--- config.mk ---
export PLATFORM = ihp-sg13g2
export DESIGN_NAME = regfile_wb_sched
export DESIGN_NICKNAME = d
export VERILOG_FILES = /design/src/rtl/regfile_wb_sched.sv
export SDC_FILE = /design/constraint.sdc
export NUM_CORES = 1
export LEC_CHECK = 0
export BUFFER_PORTS_ARGS = -buffer_cell sg13g2_buf_4
export CAP_MARGIN = 20
export CORE_MARGIN = 20
export CORE_UTILIZATION = 40
export CTS_CLUSTER_SIZE = 4
export DETAILED_ROUTE_END_ITERATION = 6
export GPL_ROUTABILITY_DRIVEN = 0
export PLACE_DENSITY_LB_ADDON = 0.05
export SYNTH_ARGS = -nofsm -noshare
export SYNTH_HDL_FRONTEND = slang
export SYNTH_SLANG_ARGS = --single-unit
--- constraint.sdc ---
create_clock -name clk -period 1.5 [get_ports clk]
set_input_delay 0.075 -clock clk [delete_from_list [all_inputs] [get_ports clk]]
set_output_delay 0.075 -clock clk [all_outputs]
set_load 0.01 [all_outputs]
--- src/rtl/regfile_wb_sched.sv ---
// regfile_wb_sched
// Write-back scheduler and scoreboard in front of the single-write-port
// register file `regs`.
//  - Arbitrates the one write port among ALU / LSU / MDU write-back sources
//    with a round-robin pointer (last granted source).
//  - Keeps a pending bit per architectural register for issued instructions
//    whose results are still outstanding, and stalls issue on RAW / WAW.
// Ports:
//  clk, rst_n                   clock, asynchronous active-low reset
//  iss_val/rs1/rs2/*_use/rd/rd_wen   issue-stage instruction
//  iss_stall                    issue must hold this cycle
//  {alu,lsu,mdu}_wb_val/rd/dat  write-back requests (held until fired)
//  {alu,lsu,mdu}_wb_rdy         write-back accepted this cycle
//  wr_val/wr_rd/wr_dat          register-file write port (drives regs)
//  pend_vec                     scoreboard (bit 0 always 0)
//  wb_err                       sticky: write-back hit a non-pending register
module regfile_wb_sched #(
   parameter int XLEN = 32
) (
   input  logic            clk,
   input  logic            rst_n,
   input  logic            iss_val,
   input  logic [4:0]      iss_rs1,
   input  logic [4:0]      iss_rs2,
   input  logic            iss_rs1_use,
   input  logic            iss_rs2_use,
   input  logic [4:0]      iss_rd,
   input  logic            iss_rd_wen,
   output logic            iss_stall,
   input  logic            alu_wb_val,
   input  logic [4:0]      alu_wb_rd,
   input  logic [XLEN-1:0] alu_wb_dat,
   output logic            alu_wb_rdy,
   input  logic            lsu_wb_val,
   input  logic [4:0]      lsu_wb_rd,
   input  logic [XLEN-1:0] lsu_wb_dat,
   output logic            lsu_wb_rdy,
   input  logic            mdu_wb_val,
   input  logic [4:0]      mdu_wb_rd,
   input  logic [XLEN-1:0] mdu_wb_dat,
   output logic            mdu_wb_rdy,
   output logic            wr_val,
   output logic [4:0]      wr_rd,
   output logic [XLEN-1:0] wr_dat,
   output logic [31:0]     pend_vec,
   output logic            wb_err
);

   localparam logic [1:0] SRC_ALU = 2'd0;
   localparam logic [1:0] SRC_LSU = 2'd1;
   localparam logic [1:0] SRC_MDU = 2'd2;

   logic [1:0]      last_r;
   logic [31:0]     pend_r;
   logic            wb_err_r;

   logic [2:0]      val_s;
   logic [2:0]      pick_s;
   logic            fire_s;
   logic [1:0]      gnt_idx_s;
   logic [4:0]      wb_rd_s;
   logic [XLEN-1:0] wb_dat_s;
   logic            hazard_s;
   logic            iss_fire_s;
   logic [31:0]     set_s;
   logic [31:0]     clr_s;
   logic [31:0]     pend_nxt_s;
   logic            err_hit_s;

   // First valid source in the given priority order; returns {found, index}.
   function automatic logic [2:0] pick_first(input logic [2:0] v,
                                             input logic [1:0] p0,
                                             input logic [1:0] p1,
                                             input logic [1:0] p2);
      if (v[p0]) begin
         return {1'b1, p0};
      end else if (v[p1]) begin
         return {1'b1, p1};
      end else if (v[p2]) begin
         return {1'b1, p2};
      end else begin
         return 3'b000;
      end
   endfunction

   assign val_s = {mdu_wb_val, lsu_wb_val, alu_wb_val};

   // Round-robin: search starts at the source after the last granted one.
   always_comb begin
      pick_s = 3'b000;
      case (last_r)
         SRC_ALU: pick_s = pick_first(val_s, SRC_LSU, SRC_MDU, SRC_ALU);
         SRC_LSU: pick_s = pick_first(val_s, SRC_MDU, SRC_ALU, SRC_LSU);
         default: pick_s = pick_first(val_s, SRC_ALU, SRC_LSU, SRC_MDU);
      endcase
   end

   // A grant always goes to a valid source, so grant and fire coincide.
   assign fire_s    = pick_s[2];
   assign gnt_idx_s = pick_s[1:0];

   // Write-port mux; idle port presents zero index and data.
   always_comb begin
      wb_rd_s  = 5'd0;
      wb_dat_s = {XLEN{1'b0}};
      if (fire_s) begin
         case (gnt_idx_s)
            SRC_ALU: begin
               wb_rd_s  = alu_wb_rd;
               wb_dat_s = alu_wb_dat;
            end
            SRC_LSU: begin
               wb_rd_s  = lsu_wb_rd;
               wb_dat_s = lsu_wb_dat;
            end
            default: begin
               wb_rd_s  = mdu_wb_rd;
               wb_dat_s = mdu_wb_dat;
            end
         endcase
      end else begin
         wb_rd_s  = 5'd0;
         wb_dat_s = {XLEN{1'b0}};
      end
   end

   assign alu_wb_rdy = fire_s & (gnt_idx_s == SRC_ALU);
   assign lsu_wb_rdy = fire_s & (gnt_idx_s == SRC_LSU);
   assign mdu_wb_rdy = fire_s & (gnt_idx_s == SRC_MDU);
   assign wr_val     = fire_s;
   assign wr_rd      = wb_rd_s;
   assign wr_dat     = wb_dat_s;

   // A register written back this cycle is still pending: regs updates at the edge.
   assign hazard_s   = iss_val & ((iss_rs1_use & pend_r[iss_rs1]) |
                                  (iss_rs2_use & pend_r[iss_rs2]) |
                                  (iss_rd_wen  & pend_r[iss_rd]));
   assign iss_stall  = hazard_s;
   assign iss_fire_s = iss_val & ~hazard_s;

   // Scoreboard next state: set wins over clear on the same index; x0 never pends.
   always_comb begin
      set_s = 32'd0;
      clr_s = 32'd0;
      if (iss_fire_s && iss_rd_wen && (iss_rd != 5'd0)) begin
         set_s = 32'd1 << iss_rd;
      end else begin
         set_s = 32'd0;
      end
      if (fire_s && (wb_rd_s != 5'd0)) begin
         clr_s = 32'd1 << wb_rd_s;
      end else begin
         clr_s = 32'd0;
      end
      pend_nxt_s = ((pend_r & ~clr_s) | set_s) & ~32'd1;
   end

   assign err_hit_s = fire_s & (wb_rd_s != 5'd0) & ~pend_r[wb_rd_s];

   // State registers: pointer, scoreboard and sticky error flag.
   always_ff @(posedge clk or negedge rst_n) begin
      if (!rst_n) begin
         last_r   <= SRC_MDU;
         pend_r   <= 32'd0;
         wb_err_r <= 1'b0;
      end else begin
         if (fire_s) begin
            last_r <= gnt_idx_s;
         end else begin
            last_r <= last_r;
         end
         pend_r   <= pend_nxt_s;
         wb_err_r <= wb_err_r | err_hit_s;
      end
   end

   assign pend_vec = pend_r;
   assign wb_err   = wb_err_r;

endmodule

==> results of run 1 <==
==> where the power goes <==
part	switching, W	internal [W]	total, W
Clock	0.000241	0.000232	0.000473
Sequential	0.000181	0.00154	0.00172
Combinational	0.000898	0.00118	0.00208
Total	0.00132	0.00295	0.00427
==> cells by family after synthesis <==
kind of cell / count (synthesis) / synth area share, %
compound gates: 126 / 20.6
flops: 34 / 27.0
buf+inv: 59 / 9.23
simple gates: 152 / 20.8
other cells: 1 / 0.118
mux: 45 / 22.3
==> registers in the layout, summed over array words and instances (netlist names) <==
| name | cells |
|---|---|
| last_r | 2 |
| pend_vec | 31 |
| wb_err | 1 |
==> worst max-delay path by stage <==
stage                       from      endpoint  slack, ps  cells past startpoint
global placement      iss_rs1[2]  pend_vec[29]        -40                      9
detailed placement    iss_rs1[2]  pend_vec[13]        -90                      9
CTS                  pend_vec[4]  pend_vec[29]        0.6                     10
floorplan              last_r[0]        wb_err         50                     10
global route         pend_vec[4]  pend_vec[22]       -120                      9
finish              pend_vec[27]   pend_vec[2]        -20                      8
==> routing by layer <==
| metal | vias up | part of all wire, % |
|---|---|---|
| Metal4 | 0 | 4.1 |
| Metal3 | 143 | 44 |
| Metal5 | - | 0 |
| Metal1 | 2206 | - |
| Metal2 | 2026 | 52 |
==> what timing repair did <==
action | 4_1_cts | 5_1_grt
resized for setup | 32 | 46
endpoints found under the setup margin | 59 | 68
setup buffers | 4 | 10
gates cloned | 0 | 0
pin swaps | 7 | 81
==> cell type report <==
cell class	instances	area share, %
clock buffers	9	1.26
clock inverters	6	0.314
inverters	22	1.27
multi-input cells	323	38.0
flip-flops and latches	34	16.4
tie cells	1	0.0698
repair buffers	336	42.6
==> metrics by stage <==
| step | setup slack (ps) | cell area [um2] | hold slack, ps | cells |
|---|---|---|---|---|
| 6_report | -22.9 | 10400 | 77.5 | 731 |
| 5_1_grt | -117 | 10400 | 56.8 | 731 |
| 4_1_cts | 0.570 | 9960 | 66.1 | 721 |
| 3_5_place_dp | -88.4 | 9670 | 300 | 702 |
| 3_3_place_gp | -37.5 | 9670 | 306 | 702 |
| 2_1_floorplan | 47.3 | 6170 | 172 | 417 |
==> layout by cell type, fill, tap and decap left out, types with 11 or more instances in the layout <==
master and instances:
o21ai_1 66, dfrbpq_1 11, buf_1 92, inv_1 25, nand3_1 17, mux4_1 28
a22oi_1 38, nand2_1 77, mux2_1 17, dfrbpq_2 23, buf_4 227
==> worst max-delay path, delay by kind of cell, from the launching register on <==
family	cells	cell delay [ps]
simple gates	2	300
compound gates	2	220
flops	1	220
mux	3	520
buf+inv	1	130
==> metrics.md, run 1 <==
| Metric | Value |
|---|---|
| Total of fill cells in the finished design | `between 700 and 800` |
| Metal4 usage | `0%` |
| Top cell by count, worst path | `mux4_1` |
| DRT Metal2 WL | `12.5 mm` |
| Die height | `approximately 160 um` |
| H-tree depth | `3` |
| Failing checks | `negative setup slack` |
| Cell area after synthesis | `roughly 6200 um2` |
| Nets | `862` |
| Status | `finished, violations left` |
| Number of tapcells | `0` |
| Setup violators final | `6` |
| Static Leak | `386 nW` |
| Rows | `32` |
| Pwr per Cell Area | `just over 400 nW/um2` |
| Vias in the first global route | `around 4500` |
| Synth top area cells | `dfrbpq_1, mux4_1, o21ai_1` |
| Post-synth top cells | `nand2_1, o21ai_1, a22oi_1` |
| WL per Instance | `roughly 33 um` |
| Antenna-violating nets left | `0` |
| Power after layout | `0.00427 W` |
| DRC violations left | `0` |
| Clk Latency, worst-skew pair | `~230 ps` |
| DPL Wire Length | `20.4 mm` |
| Max frequency | `657 MHz` |
| Headroom to the max-slew limit | `roughly nine tenths` |
| Grt total ovfl | `0` |
| TritonCTS clock tree | `built` |
| Root buf cell | `buf_4` |
| Metal3 GRT Util | `roughly 18%` |
| Nature of the critical path startpoint | `flop` |
| Diode count | `0` |
| Hold WC Path Type | `input pin to async pin` |
| Post-synthesis cell count | `417` |
| Slowest cell on crit path | `dfrbpq_1` |
| Post-Syn Nets | `552` |
| Max-fanout violation count | `0` |
| GRT Util Overall | `11.9%` |
| Post-layout minimum cycle time | `about 1500 ps` |
| Seq/Total Area, Yosys | `27.0%` |
| CP cell instances | `mux4_1, mux4_1, mux2_1, a22oi_1, and2_2, nand3b_1, buf_8, o21ai_1` |
| Largest net degree at the start of global routing | `9` |
| First-pass GRT wire length | `~35 mm` |
| Main synth FF type | `dfrbpq_1` |
| Cell taking the most area after synthesis | `dfrbpq_1` |
| Setup TNS | `-61.7 ps` |
| Critical R2R Capture | `pend_vec[2]` |
| CTS Hold Bufs | `0` |
| Crit Reg-Reg Startpoint | `pend_vec[27]` |
| Slew @ Worst Pin | `approximately 260 ps` |
| CTS buffer count | `9` |
| P&R area growth vs syn | `68.5%` |
| R2R Setup Slk | `-20 ps` |
| R2R cell count | `8` |
| Peak fanout along the critical path | `6` |
| Worst endpoint data arrival time | `1610 ps` |
| Fin util | `between 60% and 70%` |
| Clk pin slew, worst setup/hold paths | `40 ps` |
| Metal3 WL | `between 10 and 15 mm` |
| Final Max Slew Viols | `0` |
| Die area | `around 27000 um2` |
| Cell with the most instances after synthesis | `nand2_1` |
| Total vias in the final route | `4375` |
| Detail-routed via count per cell | `about 6` |
| RSZ-0062 raised after global routing | `true` |
| Drt pass-1 iters | `6` |
| CP Class | `flop to flop` |
| Sequential cell area | `1710 um2` |
| Setup Skew | `about 8.7 ps` |
| Clock buffer depth | `2` |
| Yosys Warn Count | `1` |
| Avg Inst Size Synth | `roughly 15 um2` |
| Metal4 wire length | `approximately 990 um` |
| Post-synthesis register bit count | `34` |
| Max-cap violations | `0` |
| Worst setup margin | `-22.9 ps` |
| Global-route layer with the greatest usage | `Metal2` |
| Number of distinct library cells after synthesis | `33` |
| Port Buffers | `roughly 210` |
| Metal2 Usage GRT | `a little under a third` |
| Fraction of the cycle the final worst path needs | `102%` |
| Hold Violations, Final | `0` |
| Peak VDD IR | `~8 mV` |
| Initial Utilization | `41.2%` |
| Req. time, crit path | `between 1500 and 2000 ps` |
| Core ar. | `~15000 um2` |
| TritonCTS Sinks | `34` |
| Fraction of layout instances using a drive strength above 1 | `about two fifths` |
| Die extent in x | `~160 um` |
| Initial DRC count | `320` |
| Antenna violations before repair | `0` |
| Ports | `210` |
| Share of the synthesized area in the top cell type | `a little over a quarter` |
| CP max stage delay | `220 ps` |
| Routed WL | `24.0 mm` |
| Setup crit end kind | `flop` |
| Area of the multi-input gates | `between 3000 and 4000 um2` |
(Power assumes the default switching activity.)
==> run 2: changes to the inputs <==
--- a/config.mk
+++ b/config.mk
@@ -7,8 +7,9 @@
 export LEC_CHECK = 0
 export BUFFER_PORTS_ARGS = -buffer_cell sg13g2_buf_4
 export CAP_MARGIN = 20
+export CORE_ASPECT_RATIO = 1.2
 export CORE_MARGIN = 20
-export CORE_UTILIZATION = 40
+export CORE_UTILIZATION = 25
 export CTS_CLUSTER_SIZE = 4
 export DETAILED_ROUTE_END_ITERATION = 6
 export GPL_ROUTABILITY_DRIVEN = 0
==> metrics.md, run 2 (synthesis gave the netlist of run 1 again) <==
| Metric | Value |
|---|---|
| CP cell instances | `mux2_1, mux2_1, mux4_1, mux2_1, a22oi_1, and2_2, buf_1, nand2_2, buf_8, o21ai_1` |
| Max frequency | `662 MHz (+0.81%)` |
| Sequential Power Share | `38.0% (-2.3 points)` |
| RSZ-0062 raised after global routing | `true` |
| CP max stage delay | `200 ps (-20 ps)` |
| Req. time, crit path | `1530 ps (-60 ps)` |
| Total of fill cells in the finished design | `1513 (+100%)` |
| Routed WL | `26.4 mm (+10%)` |
| Clock buffer depth | `2 (unchanged)` |
| Post-layout minimum cycle time | `1510 ps (-12.3 ps)` |
| Largest register FFs | `31 (unchanged)` |
| Number of tapcells | `0 (unchanged)` |
| Static Leak | `912 nW (+140%)` |
| Grt total ovfl | `0 (unchanged)` |
| Internal cell power | `0.00318 W (+7.6%)` |
| Fraction of layout instances using a drive strength above 1 | `40.4% (-0.51 points)` |
| Switching Share | `29.9% (-0.99 points)` |
| Hold_ws | `114 ps (+37.0 ps)` |
| Clk pin slew, worst setup/hold paths | `30 ps (about the same)` |
| Antenna-violating nets left | `0 (unchanged)` |
| Power after layout | `0.00453 W (+6.1%)` |
| Detail-routed via count per cell | `5.88 (-1.7%)` |
| Logic pwr share | `46.2% (-2.4 points)` |
| Clock Power Share | `15.8% (+4.7 points)` |
| Die area | `38900 um2 (+44%)` |
| CTS buffer count | `9 (unchanged)` |
| Clk Latency, worst-skew pair | `170 ps (-60 ps)` |
| DRC violations left | `0 (unchanged)` |
| Setup crit end kind | `flop` |
| Setup violators final | `3 (-3)` |
| Diode count | `0 (unchanged)` |
| Metal3 WL | `13.1 mm (+24%)` |
| TritonCTS clock tree | `built` |
| Die extent in x | `183 um (+12%)` |
| Setup Skew | `4.04 ps (-4.71 ps)` |
| Slew @ Worst Pin | `227 ps (-31.5 ps)` |
| Metal4 wire length | `919 um (-7.5%)` |
| Worst setup margin | `-10.7 ps (+12.3 ps)` |
| Rows | `44 (+38%)` |
| DRT Metal2 WL | `12.4 mm (-0.69%)` |
| GRT Util Overall | `8.97% (-2.9 points)` |
| Hold Violations, Final | `0 (unchanged)` |
| Top cell by count, worst path | `mux2_1` |
| Total vias in the final route | `4440 (+1.5%)` |
| Largest net degree at the start of global routing | `9 (unchanged)` |
| Peak VDD IR | `16.6 mV (+100%)` |
| Status | `finished, violations left` |
| Hold WC Path Type | `input pin to async pin` |
| Die height | `212 um (+29%)` |
| CTS Hold Bufs | `0 (unchanged)` |
| Final Max Slew Viols | `0 (unchanged)` |
| Root buf cell | `buf_8` |
| Headroom to the max-slew limit | `90.9% (+1.3 points)` |
| Core ar. | `23800 um2 (+59%)` |
| Max-cap violations | `0 (unchanged)` |
| Max-fanout violation count | `0 (unchanged)` |
| Pwr per Cell Area | `431 nW/um2 (+4.8%)` |
| Port Buffers | `208 (unchanged)` |
| Switching power | `0.00135 W (+2.6%)` |
| CP Class | `flop to flop` |
| Slowest cell on crit path | `dfrbpq_2` |
| Nature of the critical path startpoint | `flop` |
| Worst endpoint data arrival time | `1540 ps (-70 ps)` |
| Antenna violations before repair | `0 (unchanged)` |
| Peak fanout along the critical path | `4 (-2)` |
| Drt pass-1 iters | `4 (-2)` |
| Nets | `886 (+2.8%)` |
| Commonest cells after routing, fill and taps aside | `buf_4, buf_1, nand2_1, o21ai_1, a22oi_1` |
| TritonCTS Sinks | `34 (unchanged)` |
| P&R area growth vs syn | `70.5%` |
| H-tree depth | `3 (unchanged)` |
| Initial DRC count | `267 (-17%)` |
| DPL Wire Length | `23.3 mm (+15%)` |
| WL per Instance | `35.0 um (+6.5%)` |
| Initial Utilization | `25.9% (-15 points)` |
| Commonest non-fill, non-tap cell in the layout | `buf_4` |
| Ports | `210 (unchanged)` |
| First-pass GRT wire length | `37.5 mm (+6.7%)` |
| Failing checks | `negative setup slack` |
| Fraction of the cycle the final worst path needs | `101% (-0.82 points)` |
| Vias in the first global route | `4567 (+1.9%)` |
==> run 2: cell count changes in the layout (fill, tap and decap cells not counted), sizes merged <==
cell | before | now
buf | 345 | 369
==> run 2: final timing paths <==
check                                  from            to  slack, ps  depth (start not counted)
worst max-delay path            pend_vec[5]   pend_vec[5]        -10                         10
min in group clk                  iss_rd[3]   pend_vec[2]        180                          4
worst min register to register    last_r[0]     last_r[0]        320                          1
worst max register to register  pend_vec[5]   pend_vec[5]        -10                         10
worst min-delay path                  rst_n  pend_vec[21]        110                          1
max in group asynchronous             rst_n  pend_vec[19]       1090                          2
==> run 2: power groups by stage <==
stage | Sequential, W | Clock, W | Combinational, W
after floorplan | 0.00171 | 0 | 0.000840
after global placement | 0.00171 | 0 | 0.00197
after detailed placement | 0.00171 | 0 | 0.00197
after CTS | 0.00172 | 0.000730 | 0.00202
after global routing | 0.00174 | 0.000769 | 0.00226
final | 0.00172 | 0.000718 | 0.00209
==> run 2: area by class of cell <==
cell class	count	area [um2]	share of cell area (%)
clock buffer	9	212	2.02
clock inverter	6	32.7	0.310
inverter	22	134	1.28
multi-input combinational	323	3970	37.7
sequential	34	1690	16.1
tie	1	7.26	0.0690
timing repair buffer	360	4470	42.5
==> run 2: repair_timing <==
item / 4_1_cts / 5_1_grt
setup buffers: 7 / 20
gates resized for setup: 32 / 43
endpoints found under the setup margin: 59 / 64
endpoints found under the hold margin: 0 / 0
pin swaps: 12 / 49
==> run 2: worst max-delay path: cells and delay by family (launching register included) <==
kind	cells	cell delay, ps
AO/OA/AOI/OAI	2	200
buffers and inverters	2	180
flip-flops	1	200
multiplexers	4	560
AND/OR/NAND/NOR	2	240
==> run 2: through the flow <==
step	cell area [um2]	TNS, ps	utilization (%)	instances	setup slack [ps]
2_1_floorplan	6170	0	-	417	47.3
3_3_place_gp	9750	-1260	41.0	714	-94.4
3_5_place_dp	9750	-1500	41.0	714	-90.6
4_1_cts	10100	0	42.6	736	0.430
5_1_grt	10500	-1670	44.2	755	-97.4
6_report	10500	-17.0	44.2	755	-10.7
==> run 2: per-layer routing <==
metal	vias to the layer above	GRT usage [%]	part of all wire, %
Metal1	2250	-	-
Metal2	2074	20.9	47
Metal3	116	15.4	49
Metal4	0	0.196	3.5
Metal5	-	0	0
==> run 3: changes to the inputs <==
--- a/config.mk
+++ b/config.mk
@@ -5,6 +5,7 @@
 export SDC_FILE = /design/constraint.sdc
 export NUM_CORES = 1
 export LEC_CHECK = 0
+export ABC_AREA = 1
 export BUFFER_PORTS_ARGS = -buffer_cell sg13g2_buf_4
 export CAP_MARGIN = 20
 export CORE_ASPECT_RATIO = 1.2
==> metrics.md, run 3 <==
| Metric | Value |
|---|---|
| Status | `finished, violations left` |
| Failing checks | `negative setup slack` |
| Share of the synthesized area in the top cell type | `25.3% (-1.7 points)` |
| Dpl cells | `893 (+25%)` |
| Clock buffer depth | `2 (unchanged)` |
| Cell taking the most area after synthesis | `dfrbpq_1` |
| DPL Wire Length | `27.9 mm (+20%)` |
| Number of tapcells | `0 (unchanged)` |
| Final Max Slew Viols | `0 (unchanged)` |
| Setup Skew | `2.51 ps (-1.52 ps)` |
| Clock Power Share | `16.1% (+0.3 points)` |
| Diode count | `0 (unchanged)` |
| Setup crit end kind | `flop` |
| Req. time, crit path | `1560 ps (+30 ps)` |
| Worst endpoint data arrival time | `1560 ps (+20 ps)` |
| Switching power | `0.00156 W (+15%)` |
| Power after layout | `0.00456 W (+0.56%)` |
| Max-cap violations | `0 (unchanged)` |
| Pre-CTS WS | `-64.1 ps (+26.6 ps)` |
| CTS Hold Bufs | `0 (unchanged)` |
| Logic pwr share | `47.4% (+1.2 points)` |
| Post-synthesis cell count | `600 (+44%)` |
| Switching Share | `34.3% (+4.4 points)` |
| CTS buffer count | `9 (unchanged)` |
| Post-synth top cells | `o21ai_1, inv_1, nand2_1` |
| Nets | `1061 (+20%)` |
| Largest net degree at the start of global routing | `9 (unchanged)` |
| Setup violators final | `1 (-2)` |
| Core ar. | `25700 um2 (+8.1%)` |
| Peak fanout along the critical path | `5 (+1)` |
| Static Leak | `982 nW (+7.7%)` |
| TritonCTS clock tree | `built` |
| Ports | `210 (unchanged)` |
| DRC violations left | `0 (unchanged)` |
| TritonCTS Sinks | `34 (unchanged)` |
| Largest register FFs | `31 (unchanged)` |
| CP cell instances | `nand3b_1, nand2_2, nand2_1, nand2_1, nor2_2, nor2b_2, nand2_2, buf_1, nor2b_1, nor2_1, nand2_1, nand3_1, nand3_1, nand2_2` |
| Peak VDD IR | `10.5 mV (-37%)` |
| Max frequency | `665 MHz (+0.52%)` |
| P&R area growth vs syn | `69.1%` |
| Pwr per Cell Area | `410 nW/um2 (-4.9%)` |
| Nature of the critical path startpoint | `flop` |
| WL per Instance | `34.6 um (-1.3%)` |
| Post-synthesis register bit count | `34 (unchanged)` |
| Yosys Warn Count | `1 (unchanged)` |
| CP Class | `flop to flop` |
| Slew @ Worst Pin | `259 ps (+31.7 ps)` |
| H-tree depth | `3 (unchanged)` |
| GRT Util Overall | `10.4% (+1.4 points)` |
| Clk Latency, worst-skew pair | `170 ps (about the same)` |
| Final Non-Filler Cells | `930 (+23%)` |
| Sequential Power Share | `36.5% (-1.5 points)` |
| Hold Violations, Final | `0 (unchanged)` |
| Initial DRC count | `372 (+39%)` |
| Total vias in the final route | `5625 (+27%)` |
| Main synth FF type | `dfrbpq_1` |
| Detail-routed via count per cell | `6.05 (+2.8%)` |
| Fraction of layout instances using a drive strength above 1 | `36.5% (-3.9 points)` |
| Number of distinct library cells after synthesis | `29 (-12%)` |
| Vias in the first global route | `5520 (+21%)` |
| Fin util | `43.3% (-0.95 points)` |
| Synth top area cells | `dfrbpq_1, o21ai_1, inv_1` |
| Antenna-violating nets left | `0 (unchanged)` |
| Drt pass-1 iters | `5 (+1)` |
| Seq/Total Area, Yosys | `25.3% (-1.7 points)` |
| Antenna violations before repair | `0 (unchanged)` |
| Slowest cell on crit path | `dfrbpq_2` |
| Cell area after synthesis | `6580 um2 (+6.6%)` |
| Cell with the most instances after synthesis | `o21ai_1` |
| RSZ-0062 raised after global routing | `true` |
| Post-Syn Nets | `735 (+33%)` |
| Hold WC Path Type | `input pin to async pin` |
| Headroom to the max-slew limit | `89.7% (-1.3 points)` |
| Fraction of the cycle the final worst path needs | `100% (-0.52 points)` |
| Post-layout minimum cycle time | `1500 ps (-7.85 ps)` |
| Worst setup margin | `-2.82 ps (+7.85 ps)` |
| Max-fanout violation count | `0 (unchanged)` |
| Die extent in x | `188 um (+2.5%)` |
| Port Buffers | `208 (unchanged)` |
| Commonest non-fill, non-tap cell in the layout | `buf_4` |
| Clk pin slew, worst setup/hold paths | `30 ps (about the same)` |
| Die area | `40900 um2 (+5.3%)` |
| Grt total ovfl | `0 (unchanged)` |
| Avg Inst Size Synth | `11.0 um2 (-26%)` |
| Initial Utilization | `25.6% (-0.35 points)` |
| Internal cell power | `0.00300 W (-5.8%)` |
| Rows | `46 (+4.5%)` |
| Commonest cells after routing, fill and taps aside | `buf_4, o21ai_1, buf_1, inv_1, nand2_1` |
| Routed WL | `32.1 mm (+22%)` |
| Die height | `218 um (+2.6%)` |
| CP max stage delay | `190 ps (about the same)` |
| Root buf cell | `buf_8` |
| First-pass GRT wire length | `45.9 mm (+22%)` |
## run 3: through the flow
stage	hold WS [ps]	TNS, ps	instance area [um2]
finish	113	-2.82	11100
global placement	290	-24.2	10300
detailed placement	294	-284	10300
floorplan	172	0	6580
global route	102	-1990	11100
CTS	107	0	10700
## run 3: routing by layer
metal   GRT usage (%)  routed length (um)  vias up
Metal1              -                   -     2768
Metal2           28.6               18200     2642
Metal3           13.7               12100      215
Metal4          0.992                1850        0
Metal5              0                   0        -
## run 3: repair_timing
item | 4_1_cts | 5_1_grt
setup buffers | 6 | 19
gates resized for setup | 20 | 66
cloned | 0 | 0
pin swaps | 5 | 33
endpoints found under the setup margin | 52 | 66
## run 3: critical path, delay by kind of cell (launching register included)
kind                   cells  cell delay [ps]
flip-flops                 1              190
AND/OR/NAND/NOR           13             1090
buffers and inverters      1              110
## run 3: cells by family (layout without fill, tap and decap cells)
kind of cell	after synthesis	count (layout)	share of synthesized area, %
buffers and inverters	131	461	13.4
AND/OR/NAND/NOR	220	220	30.3
flip-flops	34	34	25.3
other	1	1	0.110
AO/OA/AOI/OAI	214	214	30.9
## run 3: final timing paths
path,end,from,cells after the start,slack (ps)
max in group asynchronous,wb_err,rst_n,3,950
min in group clk,pend_vec[4],iss_rd[2],3,120
hold / removal,pend_vec[21],rst_n,1,110
setup / recovery,wb_err,last_r[1],14,-3
hold reg to reg,last_r[1],last_r[1],2,300
setup reg to reg,wb_err,last_r[1],14,-3
## run 3: cell type report
class                      count  area (um2)
timing repair buffer         359        4580
multi-input combinational    434        4100
inverter                      87         506
tie                            1        7.26
clock buffer                   9         212
clock inverter                 6        32.7
sequential                    34        1690
fill                        1725       14600
## run 3: power by group through the flow
stage	Combinational [W]	Sequential, W	Clock [W]
detailed placement	0.00195	0.00166	0
finish	0.00216	0.00166	0.000736
CTS	0.00202	0.00165	0.000739
global route	0.00234	0.00169	0.000783
global placement	0.00194	0.00166	0
floorplan	0.000800	0.00160	0
